The PDK used here is IHP SG13G2 with a modified .lib file: the timing, capacitance and power values were changed, while the .lef, .gds and wire RC files are unchanged. All results below are for the modified .lib, and differ from what the original PDK gives.

==> config.mk <==
export PLATFORM = ihp-sg13g2
export DESIGN_NAME = bmf_h_decoder
export DESIGN_NICKNAME = d
export VERILOG_FILES = /design/src/rtl/bmf_h_decoder_pkg.sv /design/src/rtl/bmf_matrix_regs.sv /design/src/rtl/bmf_h_decoder.sv
export SDC_FILE = /design/constraint.sdc
export NUM_CORES = 1
export LEC_CHECK = 0
export BUFFER_PORTS_ARGS = -buffer_cell sg13g2_buf_2
export CAP_MARGIN = 20
export CORE_MARGIN = 22
export CORE_UTILIZATION = 40
export DETAILED_ROUTE_END_ITERATION = 10
export LIB_FILES = /design/modified/sg13g2_stdcell_typ_1p20V_25C.lib
export SETUP_SLACK_MARGIN = 0.4
export SLEW_MARGIN = 5
export SYNTH_ARGS = -nofsm -noshare
export SYNTH_HDL_FRONTEND = slang
export SYNTH_SLANG_ARGS = --single-unit
==> constraint.sdc <==
create_clock -name clk -period 0.8 [get_ports clk]
set_input_delay 0.08 -clock clk [delete_from_list [all_inputs] [get_ports clk]]
set_output_delay 0.08 -clock clk [all_outputs]
set_load 0.01 [all_outputs]
==> src/rtl/bmf_h_decoder_pkg.sv <==
// Shared defaults and types for the Boolean matrix-factorisation H decoder.
// A basis row holds M output bits; the matrix holds one row per latent factor.
package bmf_h_decoder_pkg;
  localparam int K_DEF = 3;
  localparam int M_DEF = 4;

  typedef logic [M_DEF-1:0] row_t;
  typedef row_t [K_DEF-1:0] matrix_t;
endpackage

==> src/rtl/bmf_matrix_regs.sv <==
// Shadow/active basis matrices with a sticky flag for out-of-range row writes.
// The commit copies the shadow as it stood before any write landing on the same edge.
module bmf_matrix_regs
  import bmf_h_decoder_pkg::*;
#(
  parameter int K  = K_DEF,
  parameter int M  = M_DEF,
  parameter int CW = 1
) (
  input  logic                  clk,
  input  logic                  rst_n,
  input  logic                  cfg_we,
  input  logic [CW-1:0]         cfg_row,
  input  logic [M-1:0]          cfg_data,
  input  logic                  cfg_commit,
  output logic [K-1:0][M-1:0]   h_active,
  output logic                  cfg_err
);
  logic [K-1:0][M-1:0] shadow_q, shadow_d;
  logic [K-1:0][M-1:0] active_q, active_d;
  logic                err_q, err_d;
  logic                row_ok;

  always_comb begin
    shadow_d = shadow_q;
    active_d = active_q;
    err_d    = err_q;
    row_ok   = 1'b0;
    if (cfg_commit) active_d = shadow_q;
    for (int r = 0; r < K; r++) begin
      if (cfg_row == CW'(r)) begin
        row_ok = 1'b1;
        if (cfg_we) shadow_d[r] = cfg_data;
      end
    end
    if (cfg_we && !row_ok) err_d = 1'b1;
  end

  always_ff @(posedge clk or negedge rst_n) begin
    if (!rst_n) begin
      shadow_q <= '0;
      active_q <= '0;
      err_q    <= 1'b0;
    end else begin
      shadow_q <= shadow_d;
      active_q <= active_d;
      err_q    <= err_d;
    end
  end

  assign h_active = active_q;
  assign cfg_err  = err_q;
endmodule

==> src/rtl/bmf_h_decoder.sv <==
// Two-stage Boolean matrix-product decoder: S1 captures the K x M AND terms,
// S2 captures the per-output OR reduction. Ready/valid with bubble collapse.
module bmf_h_decoder
  import bmf_h_decoder_pkg::*;
#(
  parameter int K = K_DEF,
  parameter int M = M_DEF
) (
  input  logic                               clk,
  input  logic                               rst_n,
  input  logic                               cfg_we,
  input  logic [((K > 1) ? $clog2(K) : 1)-1:0] cfg_row,
  input  logic [M-1:0]                       cfg_data,
  input  logic                               cfg_commit,
  output logic                               cfg_err,
  input  logic                               in_valid,
  output logic                               in_ready,
  input  logic [K-1:0]                       in_k,
  output logic                               out_valid,
  input  logic                               out_ready,
  output logic [M-1:0]                       out_y,
  output logic [15:0]                        out_count
);
  localparam int CW = (K > 1) ? $clog2(K) : 1;

  logic [K-1:0][M-1:0] h_active, and_terms;
  logic [K-1:0][M-1:0] s1_and_q, s1_and_d;
  logic [2:1]          vld_pipe_q, vld_pipe_d;
  logic [M-1:0]        out_y_q, out_y_d, or_red;
  logic [15:0]         out_count_q, out_count_d;
  logic                s1_adv, s2_adv;

  bmf_matrix_regs #(.K(K), .M(M), .CW(CW)) u_regs (
    .clk        (clk),
    .rst_n      (rst_n),
    .cfg_we     (cfg_we),
    .cfg_row    (cfg_row),
    .cfg_data   (cfg_data),
    .cfg_commit (cfg_commit),
    .h_active   (h_active),
    .cfg_err    (cfg_err)
  );

  // Terms use the active matrix as it stands at the accepting edge.
  for (genvar j = 0; j < K; j++) begin : g_and
    assign and_terms[j] = {M{in_k[j]}} & h_active[j];
  end

  assign s2_adv = !vld_pipe_q[2] || out_ready;
  assign s1_adv = !vld_pipe_q[1] || s2_adv;

  always_comb begin
    or_red = '0;
    for (int j = 0; j < K; j++) or_red = or_red | s1_and_q[j];
  end

  always_comb begin
    vld_pipe_d  = vld_pipe_q;
    s1_and_d    = s1_and_q;
    out_y_d     = out_y_q;
    out_count_d = out_count_q;
    if (s1_adv) begin
      vld_pipe_d[1] = in_valid;
      if (in_valid) s1_and_d = and_terms;
    end
    if (s2_adv) begin
      vld_pipe_d[2] = vld_pipe_q[1];
      if (vld_pipe_q[1]) out_y_d = or_red;
    end
    if (vld_pipe_q[2] && out_ready) out_count_d = out_count_q + 16'd1;
  end

  always_ff @(posedge clk or negedge rst_n) begin
    if (!rst_n) begin
      vld_pipe_q  <= '0;
      s1_and_q    <= '0;
      out_y_q     <= '0;
      out_count_q <= '0;
    end else begin
      vld_pipe_q  <= vld_pipe_d;
      s1_and_q    <= s1_and_d;
      out_y_q     <= out_y_d;
      out_count_q <= out_count_d;
    end
  end

  assign in_ready  = s1_adv;
  assign out_valid = vld_pipe_q[2];
  assign out_y     = out_y_q;
  assign out_count = out_count_q;
endmodule

==> ihp-sg13g2_excerpts/config.mk <==
# Excerpt of ihp-sg13g2/config.mk
# The design's config.mk overrides what is set with ?=.
export DONT_USE_CELLS += \
sg13g2_lgcp_1 \
sg13g2_sighold \
sg13g2_slgcp_1 \
sg13g2_dfrbp_2
export IO_PLACER_V ?= Metal2
export IO_PLACER_H ?= Metal3
export CORE_MARGIN ?= 17.5
export PLACE_DENSITY ?= 0.65
export MIN_ROUTING_LAYER    ?= Metal2
export MAX_ROUTING_LAYER    ?= Metal5
==> ihp-sg13g2_excerpts/tech.lef <==
# Excerpt of ihp-sg13g2/lef/sg13g2_tech.lef
LAYER Metal1
  TYPE ROUTING ;
  DIRECTION HORIZONTAL ;
  PITCH 0.42 ;
  WIDTH 0.16 ;
END Metal1
LAYER Metal2
  TYPE ROUTING ;
  DIRECTION VERTICAL ;
  PITCH 0.48 ;
  WIDTH 0.20 ;
END Metal2
LAYER Metal3
  TYPE ROUTING ;
  DIRECTION HORIZONTAL ;
  PITCH 0.42 ;
  WIDTH 0.20 ;
END Metal3
LAYER Metal4
  TYPE ROUTING ;
  DIRECTION VERTICAL ;
  PITCH 0.48 ;
  WIDTH 0.20 ;
END Metal4
LAYER Metal5
  TYPE ROUTING ;
  DIRECTION HORIZONTAL ;
  PITCH 0.42 ;
  WIDTH 0.20 ;
END Metal5
# Excerpt of ihp-sg13g2/lef/sg13g2_stdcell.lef
SITE CoreSite
  CLASS CORE ;
  SIZE 0.48 BY 3.78 ;
END CoreSite
==> ihp-sg13g2_excerpts/setRC.tcl <==
# Excerpt of ihp-sg13g2/setRC.tcl
# Resistance in kohm and capacitance in pF, per um of wire. Final timing uses extracted values instead.
set_layer_rc -layer Metal2 -resistance 2.53519E-03 -capacitance 1.69121E-04
set_layer_rc -layer Metal3 -resistance 1.54329E-03 -capacitance 1.82832E-04
set_layer_rc -layer Metal4 -resistance 6.31424E-04 -capacitance 1.66454E-04
set_layer_rc -layer Metal5 -resistance 6.84051E-04 -capacitance 8.57431E-05
set_wire_rc -signal -resistance 2.07259E-03 -capacitance 1.73072E-04
set_wire_rc -clock -resistance 2.48603E-03 -capacitance 1.44812E-04
==> ihp-sg13g2_excerpts/modified/cells.lib <==
/* modified .lib: these are not the original PDK's values */
/* Excerpt of the modified library that the flow read. Cells: for some kinds of gate, the type with
   the most total area after synthesis (run 1). Some cells of the worst setup path after layout (run
   1) are included. Some of that path's arcs have their delay table, with only the index points near
   the path's slews and loads. Where several tables fit an arc's edges, the slowest sets its delay;
   tables that set no delay on this path are left out. The other tables are samples, cut to their
   first index points. Other cells, attributes and tables are omitted. */
/* /design/modified/sg13g2_stdcell_typ_1p20V_25C.lib (modified) */
library (sg13g2_stdcell_typ_1p20V_25C) {
  delay_model : table_lookup;
  capacitive_load_unit (1,pf);
  leakage_power_unit : "1pW";
  time_unit : "1ns";
  voltage_unit : "1V";
  input_threshold_pct_fall : 50;
  input_threshold_pct_rise : 50;
  nom_voltage : 1.2;
  output_threshold_pct_fall : 50;
  output_threshold_pct_rise : 50;
  slew_lower_threshold_pct_fall : 20;
  slew_lower_threshold_pct_rise : 20;
  slew_upper_threshold_pct_fall : 80;
  slew_upper_threshold_pct_rise : 80;
  power_lut_template (POWER_7x7ds1) {
    variable_1 : input_transition_time;
    variable_2 : total_output_net_capacitance;
  }
  lu_table_template (TIMING_DELAY_7x7ds1) {
    variable_1 : input_net_transition;
    variable_2 : total_output_net_capacitance;
  }
  power_lut_template (passive_POWER_7x1ds1) {
    variable_1 : input_transition_time;
  }
  cell (sg13g2_a21oi_1) {
    area : 9.072;
    cell_leakage_power : 50.3699;
    pin (Y) {
      direction : "output";
      function : "!((A1*A2)+B1)";
      timing () {
        related_pin : "A1";
        timing_sense : negative_unate;
        timing_type : combinational;
        cell_rise (TIMING_DELAY_7x7ds1) {
          index_1 ("0.0186, 0.0966, 0.174");
          index_2 ("0.001, 0.0234, 0.039");
          values ( \
            "0.0337753, 0.128666, 0.19349", \
            "0.0523064, 0.152037, 0.217166", \
            "0.0624504, 0.171685, 0.237643" \
          );
        }
      }
    }
    pin (A1) {
      direction : "input";
      capacitance : 0.0030742;
      rise_capacitance : 0.00304564;
      fall_capacitance : 0.00310276;
    }
    pin (A2) {
      direction : "input";
      capacitance : 0.00311048;
      rise_capacitance : 0.00315774;
      fall_capacitance : 0.00306322;
    }
    pin (B1) {
      direction : "input";
      capacitance : 0.00293586;
      rise_capacitance : 0.00300778;
      fall_capacitance : 0.00286395;
    }
  }
  cell (sg13g2_and4_1) {
    area : 14.5152;
    cell_leakage_power : 110.894;
    pin (X) {
      direction : "output";
      function : "(A*B*C*D)";
      timing () {
        related_pin : "A";
        timing_sense : positive_unate;
        timing_type : combinational;
        cell_rise (TIMING_DELAY_7x7ds1) {
          index_1 ("0.0186, 0.0966");
          index_2 ("0.001, 0.0234");
          values ( \
            "0.0762346, 0.131755", \
            "0.0963862, 0.152367" \
          );
        }
      }
    }
    pin (A) {
      direction : "input";
      capacitance : 0.00274893;
      rise_capacitance : 0.00273342;
      fall_capacitance : 0.00276444;
    }
    pin (B) {
      direction : "input";
      capacitance : 0.00289512;
      rise_capacitance : 0.0029351;
      fall_capacitance : 0.00285512;
    }
    pin (C) {
      direction : "input";
      capacitance : 0.00288978;
      rise_capacitance : 0.00294057;
      fall_capacitance : 0.002839;
    }
    pin (D) {
      direction : "input";
      capacitance : 0.00289901;
      rise_capacitance : 0.00296075;
      fall_capacitance : 0.00283727;
    }
  }
  cell (sg13g2_buf_1) {
    area : 7.2576;
    cell_leakage_power : 75.0156;
    pin (X) {
      direction : "output";
      function : "A";
    }
    pin (A) {
      direction : "input";
      capacitance : 0.00301031;
      rise_capacitance : 0.00304933;
      fall_capacitance : 0.00297129;
    }
  }
  cell (sg13g2_buf_2) {
    area : 9.072;
    pin (X) {
      direction : "output";
      function : "A";
      timing () {
        related_pin : "A";
        timing_sense : positive_unate;
        timing_type : combinational;
        cell_rise (TIMING_DELAY_7x7ds1) {
          index_1 ("0.0186, 0.0966, 0.174");
          index_2 ("0.001, 0.0468, 0.078");
          values ( \
            "0.0347623, 0.0782452, 0.10538", \
            "0.0579752, 0.102128, 0.129233", \
            "0.0729945, 0.118066, 0.145212" \
          );
        }
      }
    }
    pin (A) {
      direction : "input";
      capacitance : 0.00348362;
      rise_capacitance : 0.00354179;
      fall_capacitance : 0.00342544;
    }
  }
  cell (sg13g2_dfrbpq_1) {
    area : 48.9888;
    cell_leakage_power : 387.992;
    pin (Q) {
      direction : "output";
      function : "IQ";
    }
    pin (CLK) {
      direction : "input";
      capacitance : 0.00310204;
      rise_capacitance : 0.00332567;
      fall_capacitance : 0.00284114;
      internal_power () {
        rise_power (passive_POWER_7x1ds1) {
          index_1 ("0.0186, 0.0966, 0.174");
          values ( \
            "0.00905838, 0.00874161, 0.00876326" \
          );
        }
      }
    }
    pin (D) {
      direction : "input";
      capacitance : 0.00158997;
      rise_capacitance : 0.00157867;
      fall_capacitance : 0.00160129;
    }
    pin (RESET_B) {
      direction : "input";
      capacitance : 0.00569706;
      rise_capacitance : 0.00570818;
      fall_capacitance : 0.00568779;
    }
    ff (IQ,IQN) {
      clear : "RESET_B'";
      clocked_on : "CLK";
      next_state : "D";
    }
  }
  cell (sg13g2_dfrbpq_2) {
    area : 50.8032;
    pin (Q) {
      direction : "output";
      function : "IQ";
      timing () {
        related_pin : "CLK";
        timing_sense : non_unate;
        timing_type : rising_edge;
        cell_rise (TIMING_DELAY_7x7ds1) {
          index_1 ("0.0186, 0.0966, 0.174");
          index_2 ("0.001, 0.0468");
          values ( \
            "0.0921134, 0.131585", \
            "0.112765, 0.152232", \
            "0.126893, 0.166351" \
          );
        }
      }
    }
    pin (CLK) {
      direction : "input";
      capacitance : 0.00311255;
      rise_capacitance : 0.00333656;
      fall_capacitance : 0.0028512;
    }
    pin (D) {
      direction : "input";
      capacitance : 0.00159407;
      rise_capacitance : 0.00158293;
      fall_capacitance : 0.00160523;
    }
    pin (RESET_B) {
      direction : "input";
      capacitance : 0.00574641;
      rise_capacitance : 0.00575801;
      fall_capacitance : 0.00573674;
    }
    ff (IQ,IQN) {
      clear : "RESET_B'";
      clocked_on : "CLK";
      next_state : "D";
    }
  }
  cell (sg13g2_inv_1) {
    area : 5.4432;
    cell_leakage_power : 35.9118;
    pin (Y) {
      direction : "output";
      function : "!(A)";
      timing () {
        related_pin : "A";
        timing_sense : negative_unate;
        timing_type : combinational;
        cell_rise (TIMING_DELAY_7x7ds1) {
          index_1 ("0.0186, 0.0966, 0.174");
          index_2 ("0.001, 0.0234");
          values ( \
            "0.0178913, 0.0738603", \
            "0.0346551, 0.11082", \
            "0.0430296, 0.140096" \
          );
        }
      }
    }
    pin (A) {
      direction : "input";
      capacitance : 0.0031542;
      rise_capacitance : 0.00321112;
      fall_capacitance : 0.00309728;
    }
  }
  cell (sg13g2_mux2_1) {
    area : 18.144;
    cell_leakage_power : 147.803;
    pin (X) {
      direction : "output";
      function : "(!S*A0)+(S*A1)";
      timing () {
        related_pin : "A0";
        timing_sense : positive_unate;
        timing_type : combinational;
        cell_rise (TIMING_DELAY_7x7ds1) {
          index_1 ("0.0186, 0.0966, 0.174");
          index_2 ("0.001, 0.0234, 0.039");
          values ( \
            "0.0474351, 0.0898365, 0.116489", \
            "0.068758, 0.111359, 0.138069", \
            "0.083268, 0.126405, 0.153201" \
          );
        }
      }
      internal_power () {
        related_pin : "S";
        rise_power (POWER_7x7ds1) {
          index_1 ("0.0186, 0.0966");
          index_2 ("0.001, 0.0234");
          values ( \
            "0.00599067, 0.00624186", \
            "0.00593038, 0.00616884" \
          );
        }
      }
    }
    pin (A0) {
      direction : "input";
      capacitance : 0.00300299;
      rise_capacitance : 0.00304885;
      fall_capacitance : 0.00295713;
    }
    pin (A1) {
      direction : "input";
      capacitance : 0.00311538;
      rise_capacitance : 0.00316105;
      fall_capacitance : 0.00306971;
    }
    pin (S) {
      direction : "input";
      capacitance : 0.00545433;
      rise_capacitance : 0.00550432;
      fall_capacitance : 0.00540435;
    }
  }
  cell (sg13g2_nand2_1) {
    area : 7.2576;
    cell_leakage_power : 53.6221;
    pin (Y) {
      direction : "output";
      function : "!(A*B)";
      internal_power () {
        related_pin : "B";
        rise_power (POWER_7x7ds1) {
          index_1 ("0.0186, 0.0966, 0.174");
          index_2 ("0.001, 0.0234, 0.039");
          values ( \
            "0.00113171, 0.00121731, 0.00120299", \
            "0.0010432, 0.00113833, 0.00114134", \
            "0.0011107, 0.00110255, 0.00112408" \
          );
        }
      }
    }
    pin (A) {
      direction : "input";
      capacitance : 0.00303023;
      rise_capacitance : 0.00307402;
      fall_capacitance : 0.00298643;
    }
    pin (B) {
      direction : "input";
      capacitance : 0.00312703;
      rise_capacitance : 0.00325083;
      fall_capacitance : 0.00300321;
    }
  }
  cell (sg13g2_nand4_1) {
    area : 10.8864;
    pin (Y) {
      direction : "output";
      function : "!(A*B*C*D)";
      timing () {
        related_pin : "A";
        timing_sense : negative_unate;
        timing_type : combinational;
        cell_fall (TIMING_DELAY_7x7ds1) {
          index_1 ("0.0186, 0.0966");
          index_2 ("0.001, 0.0234");
          values ( \
            "0.0394281, 0.162985", \
            "0.0574658, 0.185956" \
          );
        }
      }
    }
    pin (A) {
      direction : "input";
      capacitance : 0.00301458;
      rise_capacitance : 0.00304759;
      fall_capacitance : 0.00298156;
    }
    pin (B) {
      direction : "input";
      capacitance : 0.00316086;
      rise_capacitance : 0.00326233;
      fall_capacitance : 0.00305937;
    }
    pin (C) {
      direction : "input";
      capacitance : 0.00318052;
      rise_capacitance : 0.00329534;
      fall_capacitance : 0.00306571;
    }
    pin (D) {
      direction : "input";
      capacitance : 0.00314931;
      rise_capacitance : 0.00327733;
      fall_capacitance : 0.00302129;
    }
  }
  cell (sg13g2_nor4_1) {
    area : 10.8864;
    cell_leakage_power : 50.8785;
    pin (Y) {
      direction : "output";
      function : "!(A+B+C+D)";
    }
    pin (A) {
      direction : "input";
      capacitance : 0.00331529;
      rise_capacitance : 0.00327716;
      fall_capacitance : 0.00335341;
    }
    pin (B) {
      direction : "input";
      capacitance : 0.00333333;
      rise_capacitance : 0.0033232;
      fall_capacitance : 0.00334345;
    }
    pin (C) {
      direction : "input";
      capacitance : 0.00329929;
      rise_capacitance : 0.00331465;
      fall_capacitance : 0.00328391;
    }
    pin (D) {
      direction : "input";
      capacitance : 0.00314417;
      rise_capacitance : 0.00324615;
      fall_capacitance : 0.00304221;
    }
  }
  cell (sg13g2_nor4_2) {
    area : 21.7728;
    pin (Y) {
      direction : "output";
      function : "!(A+B+C+D)";
      timing () {
        related_pin : "A";
        timing_sense : negative_unate;
        timing_type : combinational;
        cell_rise (TIMING_DELAY_7x7ds1) {
          index_1 ("0.0186, 0.0966");
          index_2 ("0.001, 0.0468");
          values ( \
            "0.0811789, 0.281863", \
            "0.0997618, 0.300848" \
          );
        }
      }
    }
    pin (A) {
      direction : "input";
      capacitance : 0.00639236;
      rise_capacitance : 0.00631851;
      fall_capacitance : 0.00646619;
    }
    pin (B) {
      direction : "input";
      capacitance : 0.00634605;
      rise_capacitance : 0.00632679;
      fall_capacitance : 0.0063653;
    }
    pin (C) {
      direction : "input";
      capacitance : 0.00629599;
      rise_capacitance : 0.00632717;
      fall_capacitance : 0.00626481;
    }
    pin (D) {
      direction : "input";
      capacitance : 0.00614271;
      rise_capacitance : 0.00634773;
      fall_capacitance : 0.00593768;
    }
  }
  cell (sg13g2_o21ai_1) {
    area : 9.072;
    cell_leakage_power : 103.845;
    pin (Y) {
      direction : "output";
      function : "!((A1+A2)*B1)";
      timing () {
        related_pin : "A1";
        timing_sense : negative_unate;
        timing_type : combinational;
        cell_rise (TIMING_DELAY_7x7ds1) {
          index_1 ("0.0186, 0.0966, 0.174");
          index_2 ("0.001, 0.0234");
          values ( \
            "0.0634994, 0.212446", \
            "0.0905809, 0.24323", \
            "0.10819, 0.269577" \
          );
        }
      }
    }
    pin (A1) {
      direction : "input";
      capacitance : 0.00343898;
      rise_capacitance : 0.00353346;
      fall_capacitance : 0.0033445;
    }
    pin (A2) {
      direction : "input";
      capacitance : 0.00340741;
      rise_capacitance : 0.00359809;
      fall_capacitance : 0.00321673;
    }
    pin (B1) {
      direction : "input";
      capacitance : 0.00327382;
      rise_capacitance : 0.00336561;
      fall_capacitance : 0.00318203;
    }
  }
  cell (sg13g2_xnor2_1) {
    area : 14.5152;
    cell_leakage_power : 101.279;
    pin (Y) {
      direction : "output";
      function : "!(A^B)";
      timing () {
        related_pin : "B";
        timing_sense : positive_unate;
        timing_type : combinational;
        when : "A";
        cell_fall (TIMING_DELAY_7x7ds1) {
          index_1 ("0.0186, 0.0966");
          index_2 ("0.001, 0.0234, 0.039");
          values ( \
            "0.0625877, 0.141975, 0.197326", \
            "0.0904435, 0.17193, 0.227473" \
          );
        }
      }
    }
    pin (A) {
      direction : "input";
      capacitance : 0.00528448;
      rise_capacitance : 0.00531568;
      fall_capacitance : 0.00525328;
    }
    pin (B) {
      direction : "input";
      capacitance : 0.00478301;
      rise_capacitance : 0.00480303;
      fall_capacitance : 0.00476299;
    }
  }
}
The following results are with the modified .lib, not the original.
# Cells and area after synthesis (run 1), for the excerpt's cell types
synth_cells_by_type:
  columns: ["lib_cell", "count", "area_um2"]
  rows:
  - ["dfrbpq_1", 59, 2890.3]
  - ["mux2_1", 24, 435.5]
  - ["nand2_1", 33, 239.5]
  - ["xnor2_1", 13, 188.7]
  - ["o21ai_1", 12, 108.9]
  - ["nand4_1", 5, 54.4]
  - ["nor4_1", 4, 43.5]
  - ["nor4_2", 2, 43.5]
  - ["inv_1", 7, 38.1]
  - ["a21oi_1", 4, 36.3]
  - ["buf_1", 3, 21.8]
  - ["and4_1", 1, 14.5]
  - ["other types (6)", 20, 197.8]
  - ["all cells", 187, 4312.8]

# Slew, load and delay along the final worst setup path (run 1)
# Loads are pin plus wire capacitance. Wire resistance can move a delay away from a plain table lookup.
layout_path_start:
  path_type: "reg2reg"
  launch_clk_at_ns: 0.2177
layout_arcs:
  columns: ["lib_cell", "pins", "edge_in_out", "input_wire_delay_ns", "in_slew_ns", "fanout", "load_pF", "arc_delay_ns", "out_arrival_ns"]
  rows:
  - ["dfrbpq_2", "CLK->Q", "rise->rise", 0.0000, 0.0195, 5, 0.0232, 0.1114, 0.3291]
  - ["nand4_1", "D->Y", "rise->fall", 0.0002, 0.0324, 1, 0.0078, 0.0975, 0.4268]
  - ["nor4_2", "A->Y", "fall->rise", 0.0001, 0.0816, 1, 0.0043, 0.1106, 0.5374]
  - ["buf_2", "A->X", "rise->rise", 0.0000, 0.0746, 4, 0.0180, 0.0676, 0.6050]
  - ["nand4_1", "A->Y", "rise->fall", 0.0002, 0.0298, 1, 0.0054, 0.0664, 0.6715]
  - ["xnor2_1", "B->Y", "fall->fall", 0.0000, 0.0659, 1, 0.0050, 0.0937, 0.7653]
layout_capture:
  arrival_ns: 0.7653
  required_ns: 0.9513
  setup_slack_ns: 0.1860

The following results are with the modified .lib, not the original.
==> results by group, run 1 <==
Status
  – Status: finished, violations left
  – Failing checks: max-fanout violations

Pwr
  – Sw Pwr: 1.85 mW
  – Overall Power: 8.09 mW
  – Clock share of power: 32.7%
  – Switching share of power: 22.9%
  – Gate power share: 15.1%
  – Peak supply drop: 16.0 mV
  – Leakage power: 271 nW
  – Sequential power share: 52.2%
  – Power Density: 1300 mW/mm²
  – Internal power: 6.23 mW

Layout
  – Most frequent cells in the layout: 49 x buf_1, 39 x dfrbpq_1, 35 x buf_8
  – Most common cell after layout, fill and taps aside: buf_1
  – NumNets Final: 325
  – Post-route cell area: 0.00623 mm²
  – Synthesis-to-finish area growth: 44.6%
  – Fraction of final layout cells with drive strength greater than 1: 37.6%
  – Antenna diodes: 0

Placement
  – Routability cong.: 0.507
  – Post-DP HPWL: 4850 µm
  – Place WS: 0.116 ns
  – IO buf count: 37
  – Post-DP Area: 0.00481 mm²

Clocking
  – Clk slew on worst S/H paths: 0.02 ns
  – CTS HTree Levels: 4
  – CTS tree: built
  – Root buffer cell: buf_4
  – Clk Latency, worst-skew pair: 0.22 ns
  – Total CTS buffers: 17
  – Clock Tree Buf Depth: 2
  – CTS Sinks: 59

Floorplanning
  – Height of the die: 148 µm
  – Core area: 0.0106 mm²
  – Total die area: 0.0219 mm²
  – Die Wd: 148 µm
  – N_taps: 0
  – IO Pins: 38
  – Row Count: 27
  – Initial core utilization: 40.8%

STA
  – Crit path time final: 0.614 ns
  – Period utilisation layout: 76.8%
  – Slew headroom: 92.4%
  – Worst Tran Pin Value: 0.191 ns
  – Setup TNS: 0 ns
  – Max-fanout violation count: 1
  – FMAX: 1.63 GHz
  – RSZ-0062 raised after global routing: yes
  – Clock Skews: 0.00292 ns
  – Max-slew violations: 0
  – Setup ws final: 0.186 ns
  – # setup viols final: 0
  – Final Hold Fails: 0

Route
  – Vias per cell: 5.30
  – DRT Pass-1 Iters: 4
  – Total Wirelength: 7590 µm
  – Routed vias: 1,705
  – Post-route ant nets: 0
  – Drt wl/cell: 23.6 µm
  – DR iter-0 viols: 65
  – DRC errors left: 0

Global route
  – First-pass GRT wire length: 11,700 µm
  – Largest net degree at the start of global routing: 17
  – Gr ovfl total: 0
  – Total track usage: 5.06%
  – Antenna violations before repair: 0
  – Number of global-route vias before repair: 1,791

Job
  – Max Cap Viol: 0

Synth
  – Syn_nets: 202
  – Register area share after synthesis: 67.0%
  – Mux cell area share after synthesis: 10.1%
  – Simple-gate portion of the synthesized area: 12.7%
  – Synth cell types: 18
  – Cells after Synth: 187
  – Xor and xnor area share after synthesis: 5.38%
  – Yosys warns: 1
  – Largest family of logic cells by synthesized area: simple AND/OR/NAND/NOR gates
  – Synth Area per Inst: 23.1 µm²
  – Synthesized area: 0.00431 mm²
  – Yosys reg bits: 59
  – Compound-Gate Fraction of Synth Area: 3.37%

Critical path
  – Setup crit start kind: register
  – Flop-to-flop setup slack: 0.19 ns
  – WP data arrival: 0.77 ns
  – CP endpoint: out_count[15]$_DFFE_PN0P_
  – Worst reg2reg path depth: 5
  – Worst reg2reg path startpoint: out_count[4]$_DFFE_PN0P_
  – Worst EP required: 0.95 ns
  – RR Endpoint: out_count[15]$_DFFE_PN0P_
  – CP startpoint: out_count[4]$_DFFE_PN0P_
  – Critical Path End Type: register
  – Setup CP Type: register to register
  – Crit path max fanout: 5

Worst hold path
  – Hold Path Class: input port to register
[kinds of logic (layout without fill, tap and decap cells)]
logic type | Yosys count | count (layout)
simple gates | 62 | 62
flops | 59 | 59
mux | 24 | 24
compound gates | 16 | 16
xor+xnor | 16 | 16
buf+inv | 10 | 145
[worst max-delay path, stage by stage, from the launching register on]
cell,delay [ns]
dfrbpq_2,0.11
nand4_1,0.10
nor4_2,0.11
buf_2,0.07
nand4_1,0.07
xnor2_1,0.09
[flip-flops by register name, indices dropped and copies added, names as in the netlist]
register and count:
u_regs.h_active 12, u_regs.shadow_q 12, vld_pipe_q 2, u_regs.cfg_err 1
out_count 16, s1_and_q 12, out_y 4
[metrics by stage]
stage / hold slack [ns] / cells / util, %
global route: 0.00881 / 322 / 58.9
finish: 0.0163 / 322 / 58.9
global placement: 0.157 / 237 / 45.5
floorplan: 0.133 / 187 / -
detailed placement: 0.158 / 237 / 45.5
CTS: 0.000882 / 307 / 57.0
[power by group through the flow]
stage          Sequential [mW]  Clock [mW]  Combinational, mW
5_1_grt                   4.27        2.84               1.33
4_1_cts                   4.23        2.68              0.994
3_5_place_dp              4.21           0              0.713
2_1_floorplan             4.16           0              0.349
6_report                  4.22        2.64               1.22
3_3_place_gp              4.19           0              0.711
[worst min path at each step]
stage	start	to	cells past startpoint	slack, ns
2_1_floorplan	rst_n	out_count[0]$_DFFE_PN0P_	0	0.13
3_3_place_gp	u_regs.cfg_err$_DFFE_PN0P_	u_regs.cfg_err$_DFFE_PN0P_	1	0.16
3_5_place_dp	u_regs.cfg_err$_DFFE_PN0P_	u_regs.cfg_err$_DFFE_PN0P_	1	0.16
4_1_cts	rst_n	u_regs.cfg_err$_DFFE_PN0P_	1	0.0009
5_1_grt	cfg_commit	u_regs.h_active[1]$_DFFE_PN0P_	2	0.009
6_report	cfg_commit	u_regs.h_active[1]$_DFFE_PN0P_	2	0.02
[Yosys cell counts]
cell type / n / area [µm²]
a21oi_1: 4 / 36.3
and4_1: 1 / 14.5
buf_1: 3 / 21.8
dfrbpq_1: 59 / 2890
inv_1: 7 / 38.1
mux2_1: 24 / 435
nand2_1: 33 / 240
nand2b_1: 4 / 36.3
nand3_1: 7 / 63.5
nand3b_1: 1 / 12.7
nand4_1: 5 / 54.4
nor2_1: 2 / 14.5
nor3_1: 3 / 27.2
nor4_1: 4 / 43.5
nor4_2: 2 / 43.5
o21ai_1: 12 / 109
xnor2_1: 13 / 189
xor2_1: 3 / 43.5
[cell type report]
class	count	area, µm²
inverters	7	39.9
fillers	534	4350
multi-input cells	118	1500
flip-flops and latches	59	2930
repair buffers	107	1280
clock inverters	5	27.2
clock buffers	26	457
[layer usage]
metal / wire (µm) / vias up / global-route usage [%]
Metal3: 3160 / 16 / 7.55
Metal5: 0 / - / 0
Metal1: - / 955 / -
Metal2: 4360 / 734 / 13.4
Metal4: 69 / 0 / 0
[timing repair]
item,in CTS,in global routing
hold buffers,12,1
setup endpoints to repair,53,56
resized for setup,55,11
setup buffers,27,14
pin swaps,17,10
endpoints found under the hold margin,26,3
(Power assumes the default switching activity.)
==> run 2, diff against run 1 <==
--- a/config.mk
+++ b/config.mk
@@ -5,6 +5,7 @@
 export SDC_FILE = /design/constraint.sdc
 export NUM_CORES = 1
 export LEC_CHECK = 0
+export ABC_AREA = 1
 export BUFFER_PORTS_ARGS = -buffer_cell sg13g2_buf_2
 export CAP_MARGIN = 20
 export CORE_MARGIN = 22
The following results are with the modified .lib, not the original.
==> run 2 against run 1 <==
  * The run ends with max-fanout violations, negative setup slack unresolved
  * Global-route usage is 0.11 points lower
  * First-iteration DRC count is 12% higher
  * Combinational power is 4% lower
  * Sequential power is 3% lower
  * Largest power group unchanged
==> results by group, run 2 <==
Status
  – Status: finished, violations left
  – Failing checks: max-fanout violations, negative setup slack

Route
  – Vias per cell: 5.17
  – DRT Pass-1 Iters: 4
  – DRC errors left: 0
  – DR iter-0 viols: 73
  – Post-route ant nets: 0
  – Routed vias: 1,836
  – Drt wl/cell: 20.9 µm
  – Total Wirelength: 7410 µm

Synth
  – Synth Area per Inst: 20.0 µm²
  – Synth Flop Type: dfrbpq_1
  – Synth cell types: 20
  – Synth top area cells: dfrbpq_1 67%, mux2_1 5.0%, o21ai_1 5.0%
  – Post-synth top area share: 66.5%
  – Syn_nets: 232
  – Yosys reg bits: 59
  – Synthesized area: 0.00434 mm²
  – Register area share after synthesis: 66.5%
  – Yosys warns: 1
  – Commonest cells post-synth: 59 x dfrbpq_1, 27 x inv_1, 24 x o21ai_1
  – Cells after Synth: 217
  – Top-count cell post-synth: dfrbpq_1
  – Post-synth top area cell: dfrbpq_1

Placement
  – Routability cong.: 0.505
  – Post-DP Area: 0.00488 mm²
  – Post-DP HPWL: 4900 µm
  – Post-Place Cells: 280
  – IO buf count: 37

Pwr
  – Leakage power: 272 nW
  – Peak supply drop: 12.8 mV
  – Power Density: 1240 mW/mm²
  – Overall Power: 7.68 mW

Clocking
  – CTS HTree Levels: 4
  – Clk Latency, worst-skew pair: 0.21 ns
  – CTS Sinks: 59
  – Clk slew on worst S/H paths: 0.02 ns
  – Total CTS buffers: 17
  – CTS tree: built
  – Clock Tree Buf Depth: 2
  – Root buffer cell: buf_4

Global route
  – Gr ovfl total: 0
  – Number of global-route vias before repair: 1,914
  – Total track usage: 4.95%
  – Antenna violations before repair: 0
  – First-pass GRT wire length: 11,700 µm
  – Largest net degree at the start of global routing: 17

Layout
  – Post-route cell area: 0.00617 mm²
  – Most common cell after layout, fill and taps aside: buf_1
  – Fraction of final layout cells with drive strength greater than 1: 32.4%
  – Post-route non-filler standard cell count: 355
  – NumNets Final: 367
  – Layout Utilization: 58.3%
  – Most frequent cells in the layout: 51 x buf_1, 43 x buf_2, 43 x dfrbpq_1
  – Antenna diodes: 0
  – Max reg flops: 16
  – Synthesis-to-finish area growth: 42.1%

Floorplanning
  – IO Pins: 38
  – Die Wd: 148 µm
  – Row Count: 27
  – Total die area: 0.0220 mm²
  – Core area: 0.0106 mm²
  – Initial core utilization: 41.0%
  – N_taps: 0
  – Height of the die: 148 µm

STA
  – Crit path time final: 0.831 ns
  – Final Hold Fails: 0
  – Clock Skews: 0.00335 ns
  – Worst hold margin: 0.0292 ns
  – # setup viols final: 9
  – Max-fanout violation count: 1
  – FMAX: 1.20 GHz
  – Setup ws final: -0.0308 ns
  – RSZ-0062 raised after global routing: yes
  – Max-slew violations: 0
  – Period utilisation layout: 104%
  – Worst Tran Pin Value: 0.229 ns
  – Slew headroom: 90.9%

Critical path
  – Crit path max fanout: 3
  – Setup CP Type: register to register
  – Setup crit start kind: register
  – Critical Path End Type: register
  – WP data arrival: 0.98 ns
  – Worst EP required: 0.95 ns

Job
  – Max Cap Viol: 0

Worst hold path
  – Hold Path Class: input port to register
[run 2: cells by family after synthesis]
kind of cell           Yosys count  share of synthesized area (%)
AND/OR/NAND/NOR                 71                           14.2
multiplexers                    12                           5.01
XOR/XNOR                         8                           2.67
flip-flops                      59                           66.5
AO/OA/AOI/OAI                   33                           6.98
buffers and inverters           34                           4.55
[run 2: repair_timing]
| action | 4_1_cts | 5_1_grt |
|---|---|---|
| endpoints found under the hold margin | 16 | 4 |
| pin swaps | 8 | 3 |
| resized for setup | 44 | 21 |
| setup buffers | 33 | 11 |
| hold buffers | 8 | 1 |
| setup endpoints to repair | 53 | 56 |
[run 2: through the flow]
step / TNS [ns] / setup slack, ns
after global routing: -0.804 / -0.101
final: -0.102 / -0.0308
after CTS: -0.0187 / -0.0154
after global placement: -0.0236 / -0.0167
after detailed placement: -0.151 / -0.0514
after floorplan: -0.251 / -0.0749
[run 2: per-layer routing]
layer	wire, µm	share of wire (%)	GRT usage (%)
Metal5	0	0	0
Metal4	99	1.3	0.0639
Metal3	3110	42	7.64
Metal2	4200	57	12.7
[run 2: area by class of cell]
class	instances	area [µm²]
repair buffers	123	1380
clock inverters	5	27.2
inverters	27	149
clock buffers	17	392
fillers	558	4410
multi-input cells	124	1310
flip-flops and latches	59	2920
[run 2: worst paths after layout]
| path | startpoint | endpoint | slack, ns | cells after the start |
|---|---|---|---|---|
| worst max-delay path | vld_pipe_q[2]$_DFFE_PN0P_ | out_count[7]$_DFFE_PN0P_ | -0.03 | 12 |
| worst min-delay path | cfg_data[3] | u_regs.shadow_q[3]$_DFFE_PN0P_ | 0.03 | 3 |
| worst max register to register | vld_pipe_q[2]$_DFFE_PN0P_ | out_count[7]$_DFFE_PN0P_ | -0.03 | 12 |
| worst min register to register | u_regs.cfg_err$_DFFE_PN0P_ | u_regs.cfg_err$_DFFE_PN0P_ | 0.16 | 1 |
| max in group asynchronous | rst_n | out_count[13]$_DFFE_PN0P_ | 0.56 | 3 |
| min in group asynchronous | rst_n | s1_and_q[2]$_DFFE_PN0P_ | 0.09 | 2 |
[run 2: report_power, final]
group          switching, mW  internal (mW)
Sequential             0.231           3.85
Combinational          0.495          0.679
Clock                  0.925           1.49
Total                   1.65           6.03
[run 2: critical path, stage by stage (launching register included)]
cell	delay [ns]
dfrbpq_2	0.10
nand2_2	0.03
nor2b_2	0.04
nand4_1	0.11
buf_1	0.06
buf_1	0.04
buf_1	0.04
buf_1	0.04
buf_1	0.04
buf_1	0.04
buf_2	0.04
nor3_2	0.09
xor2_1	0.10
==> run 3, diff against run 2 <==
--- a/config.mk
+++ b/config.mk
@@ -9,9 +9,10 @@
 export BUFFER_PORTS_ARGS = -buffer_cell sg13g2_buf_2
 export CAP_MARGIN = 20
 export CORE_MARGIN = 22
-export CORE_UTILIZATION = 40
+export CORE_UTILIZATION = 50
 export DETAILED_ROUTE_END_ITERATION = 10
 export LIB_FILES = /design/modified/sg13g2_stdcell_typ_1p20V_25C.lib
+export PLACE_DENSITY = 0.74
 export SETUP_SLACK_MARGIN = 0.4
 export SLEW_MARGIN = 5
 export SYNTH_ARGS = -nofsm -noshare
The following results are with the modified .lib, not the original.
==> run 3 against run 2 <==
  * The flow still finishes with violations (max-fanout violations, negative setup slack)
  * Via count is 1.3% higher
  * Fmax up 0.77%
  * Clock skew shrank 0.0013 ns
  * Critical endpoint is now out_count[11]$_DFFE_PN0P_
  * Largest cell class unchanged
  * Highest routed layer unchanged
==> results by group, run 3 (synthesized netlist as in run 2, its figures left out) <==
Layout
  – Max reg flops: 16
  – Layout Utilization: 72.4%
  – Fill cells: 346
  – Most frequent cells in the layout: 44 x buf_1, 41 x dfrbpq_1, 40 x buf_2
  – NumNets Final: 348
  – Post-route non-filler standard cell count: 346
  – Post-route cell area: 0.00612 mm²
  – Fraction of final layout cells with drive strength greater than 1: 32.7%
  – Synthesis-to-finish area growth: 40.9%
  – Antenna diodes: 0
  – Most common cell after layout, fill and taps aside: buf_1

Status
  – Failing checks: max-fanout violations, negative setup slack
  – Status: finished, violations left

Route
  – Total Wirelength: 7430 µm
  – Routed vias: 1,860
  – Metal3 routed WL: 2980 µm
  – DRT Pass-1 Iters: 4
  – Vias per cell: 5.38
  – Wl on Metal2: 4310 µm
  – Drt wl/cell: 21.5 µm
  – DRC errors left: 0
  – Post-route ant nets: 0
  – Routed Metal4 length: 132 µm
  – DR iter-0 viols: 63

STA
  – Worst hold margin: 0.0217 ns
  – RSZ-0062 raised after global routing: yes
  – Crit path time final: 0.824 ns
  – Slew headroom: 91.2%
  – Setup ws final: -0.0244 ns
  – Period utilisation layout: 103%
  – FMAX: 1.21 GHz
  – Final Hold Fails: 0
  – Max-slew violations: 0
  – Setup TNS: -0.0568 ns
  – Max-fanout violation count: 1
  – # setup viols final: 5
  – Clock Skews: 0.00208 ns
  – Worst Tran Pin Value: 0.221 ns

Placement
  – Place WS: -0.0585 ns
  – Post-DP Area: 0.00483 mm²
  – Post-Place Cells: 272
  – Post-DP HPWL: 4840 µm
  – IO buf count: 37
  – Routability cong.: 0.496

Clocking
  – Total CTS buffers: 17
  – Clock Tree Buf Depth: 2
  – Clk Latency, worst-skew pair: 0.21 ns
  – Root buffer cell: buf_4
  – Clk slew on worst S/H paths: 0.02 ns
  – CTS tree: built
  – CTS HTree Levels: 4
  – CTS Sinks: 59

Critical path
  – Crit path largest cell delay: 0.10 ns
  – Worst EP required: 0.95 ns
  – Cell mode on critical path: buf_2
  – Setup CP Type: register to register
  – Setup crit start kind: register
  – Crit path max fanout: 3
  – Critical path cell sequence: nor2b_2 -> nand4_1 -> buf_2 -> nor2b_2 -> nand4_1 -> buf_2 -> buf_2 -> nor3_2 -> buf_1 -> buf_2 -> xor2_1
  – Worst path slowest cell: dfrbpq_2
  – WP data arrival: 0.97 ns
  – Critical Path End Type: register

Global route
  – First-pass GRT wire length: 10,900 µm
  – Largest net degree at the start of global routing: 17
  – Number of global-route vias before repair: 1,817
  – Antenna violations before repair: 0
  – Gr ovfl total: 0
  – Total track usage: 5.20%

Floorplanning
  – Core area: 0.00845 mm²
  – Total die area: 0.0188 mm²
  – N_taps: 0
  – Height of the die: 137 µm
  – IO Pins: 38
  – Row Count: 24
  – Initial core utilization: 51.4%
  – Die Wd: 137 µm

Pwr
  – Peak supply drop: 8.72 mV
  – Power Density: 1300 mW/mm²
  – Overall Power: 7.95 mW
  – Leakage power: 164 nW

Job
  – Max Cap Viol: 0

Worst hold path
  – Hold Path Class: input port to register
run 3: cell types whose count changed in the layout (fill, tap and decap cells not counted), sizes merged:
cell	previous run	this run
buf	131	122
run 3: routing by layer:
metal	part of all wire (%)	global-route usage (%)	vias up
Metal1	-	-	1003
Metal2	58	13.7	821
Metal3	40	7.85	36
Metal4	1.8	0	0
Metal5	0	0	-
run 3: final timing paths:
| check | start | to | slack, ns | cells past startpoint |
|---|---|---|---|---|
| setup / recovery | out_count[0]$_DFFE_PN0P_ | out_count[11]$_DFFE_PN0P_ | -0.02 | 11 |
| min in group asynchronous | rst_n | u_regs.shadow_q[2]$_DFFE_PN0P_ | 0.09 | 2 |
| hold reg to reg | u_regs.shadow_q[8]$_DFFE_PN0P_ | u_regs.shadow_q[8]$_DFFE_PN0P_ | 0.17 | 2 |
| hold / removal | cfg_data[0] | u_regs.shadow_q[4]$_DFFE_PN0P_ | 0.02 | 3 |
| setup reg to reg | out_count[0]$_DFFE_PN0P_ | out_count[11]$_DFFE_PN0P_ | -0.02 | 11 |
| max in group asynchronous | rst_n | out_y[3]$_DFFE_PN0P_ | 0.53 | 2 |
run 3: critical path, delay by kind of cell (launching register included):
kind / cells / cell delay, ns
and+or+nand+nor: 5 / 0.31
buffers and inverters: 5 / 0.27
DFF: 1 / 0.10
xor gates and xnor gates: 1 / 0.08
run 3: area by class of cell:
class | instances | area [µm²] | share of cell area, %
Sequential cell | 59 | 2920 | 47.8
Multi-Input combinational cell | 124 | 1300 | 21.3
Timing Repair Buffer | 104 | 1250 | 20.5
Clock buffer | 27 | 464 | 7.59
Inverter | 27 | 149 | 2.43
Clock inverter | 5 | 27.2 | 0.445
run 3: what timing repair did:
item                                    in CTS  in global routing
resized for setup                           44                 19
setup buffers                               21                 12
hold buffers                                 7                  2
pin swaps                                    8                  8
endpoints found under the hold margin       12                  1
endpoints found under the setup margin      54                 55
run 3: report_power, final:
group	internal, mW	switching, mW
Clock	1.63	1.00
Sequential	3.85	0.232
Combinational	0.705	0.521
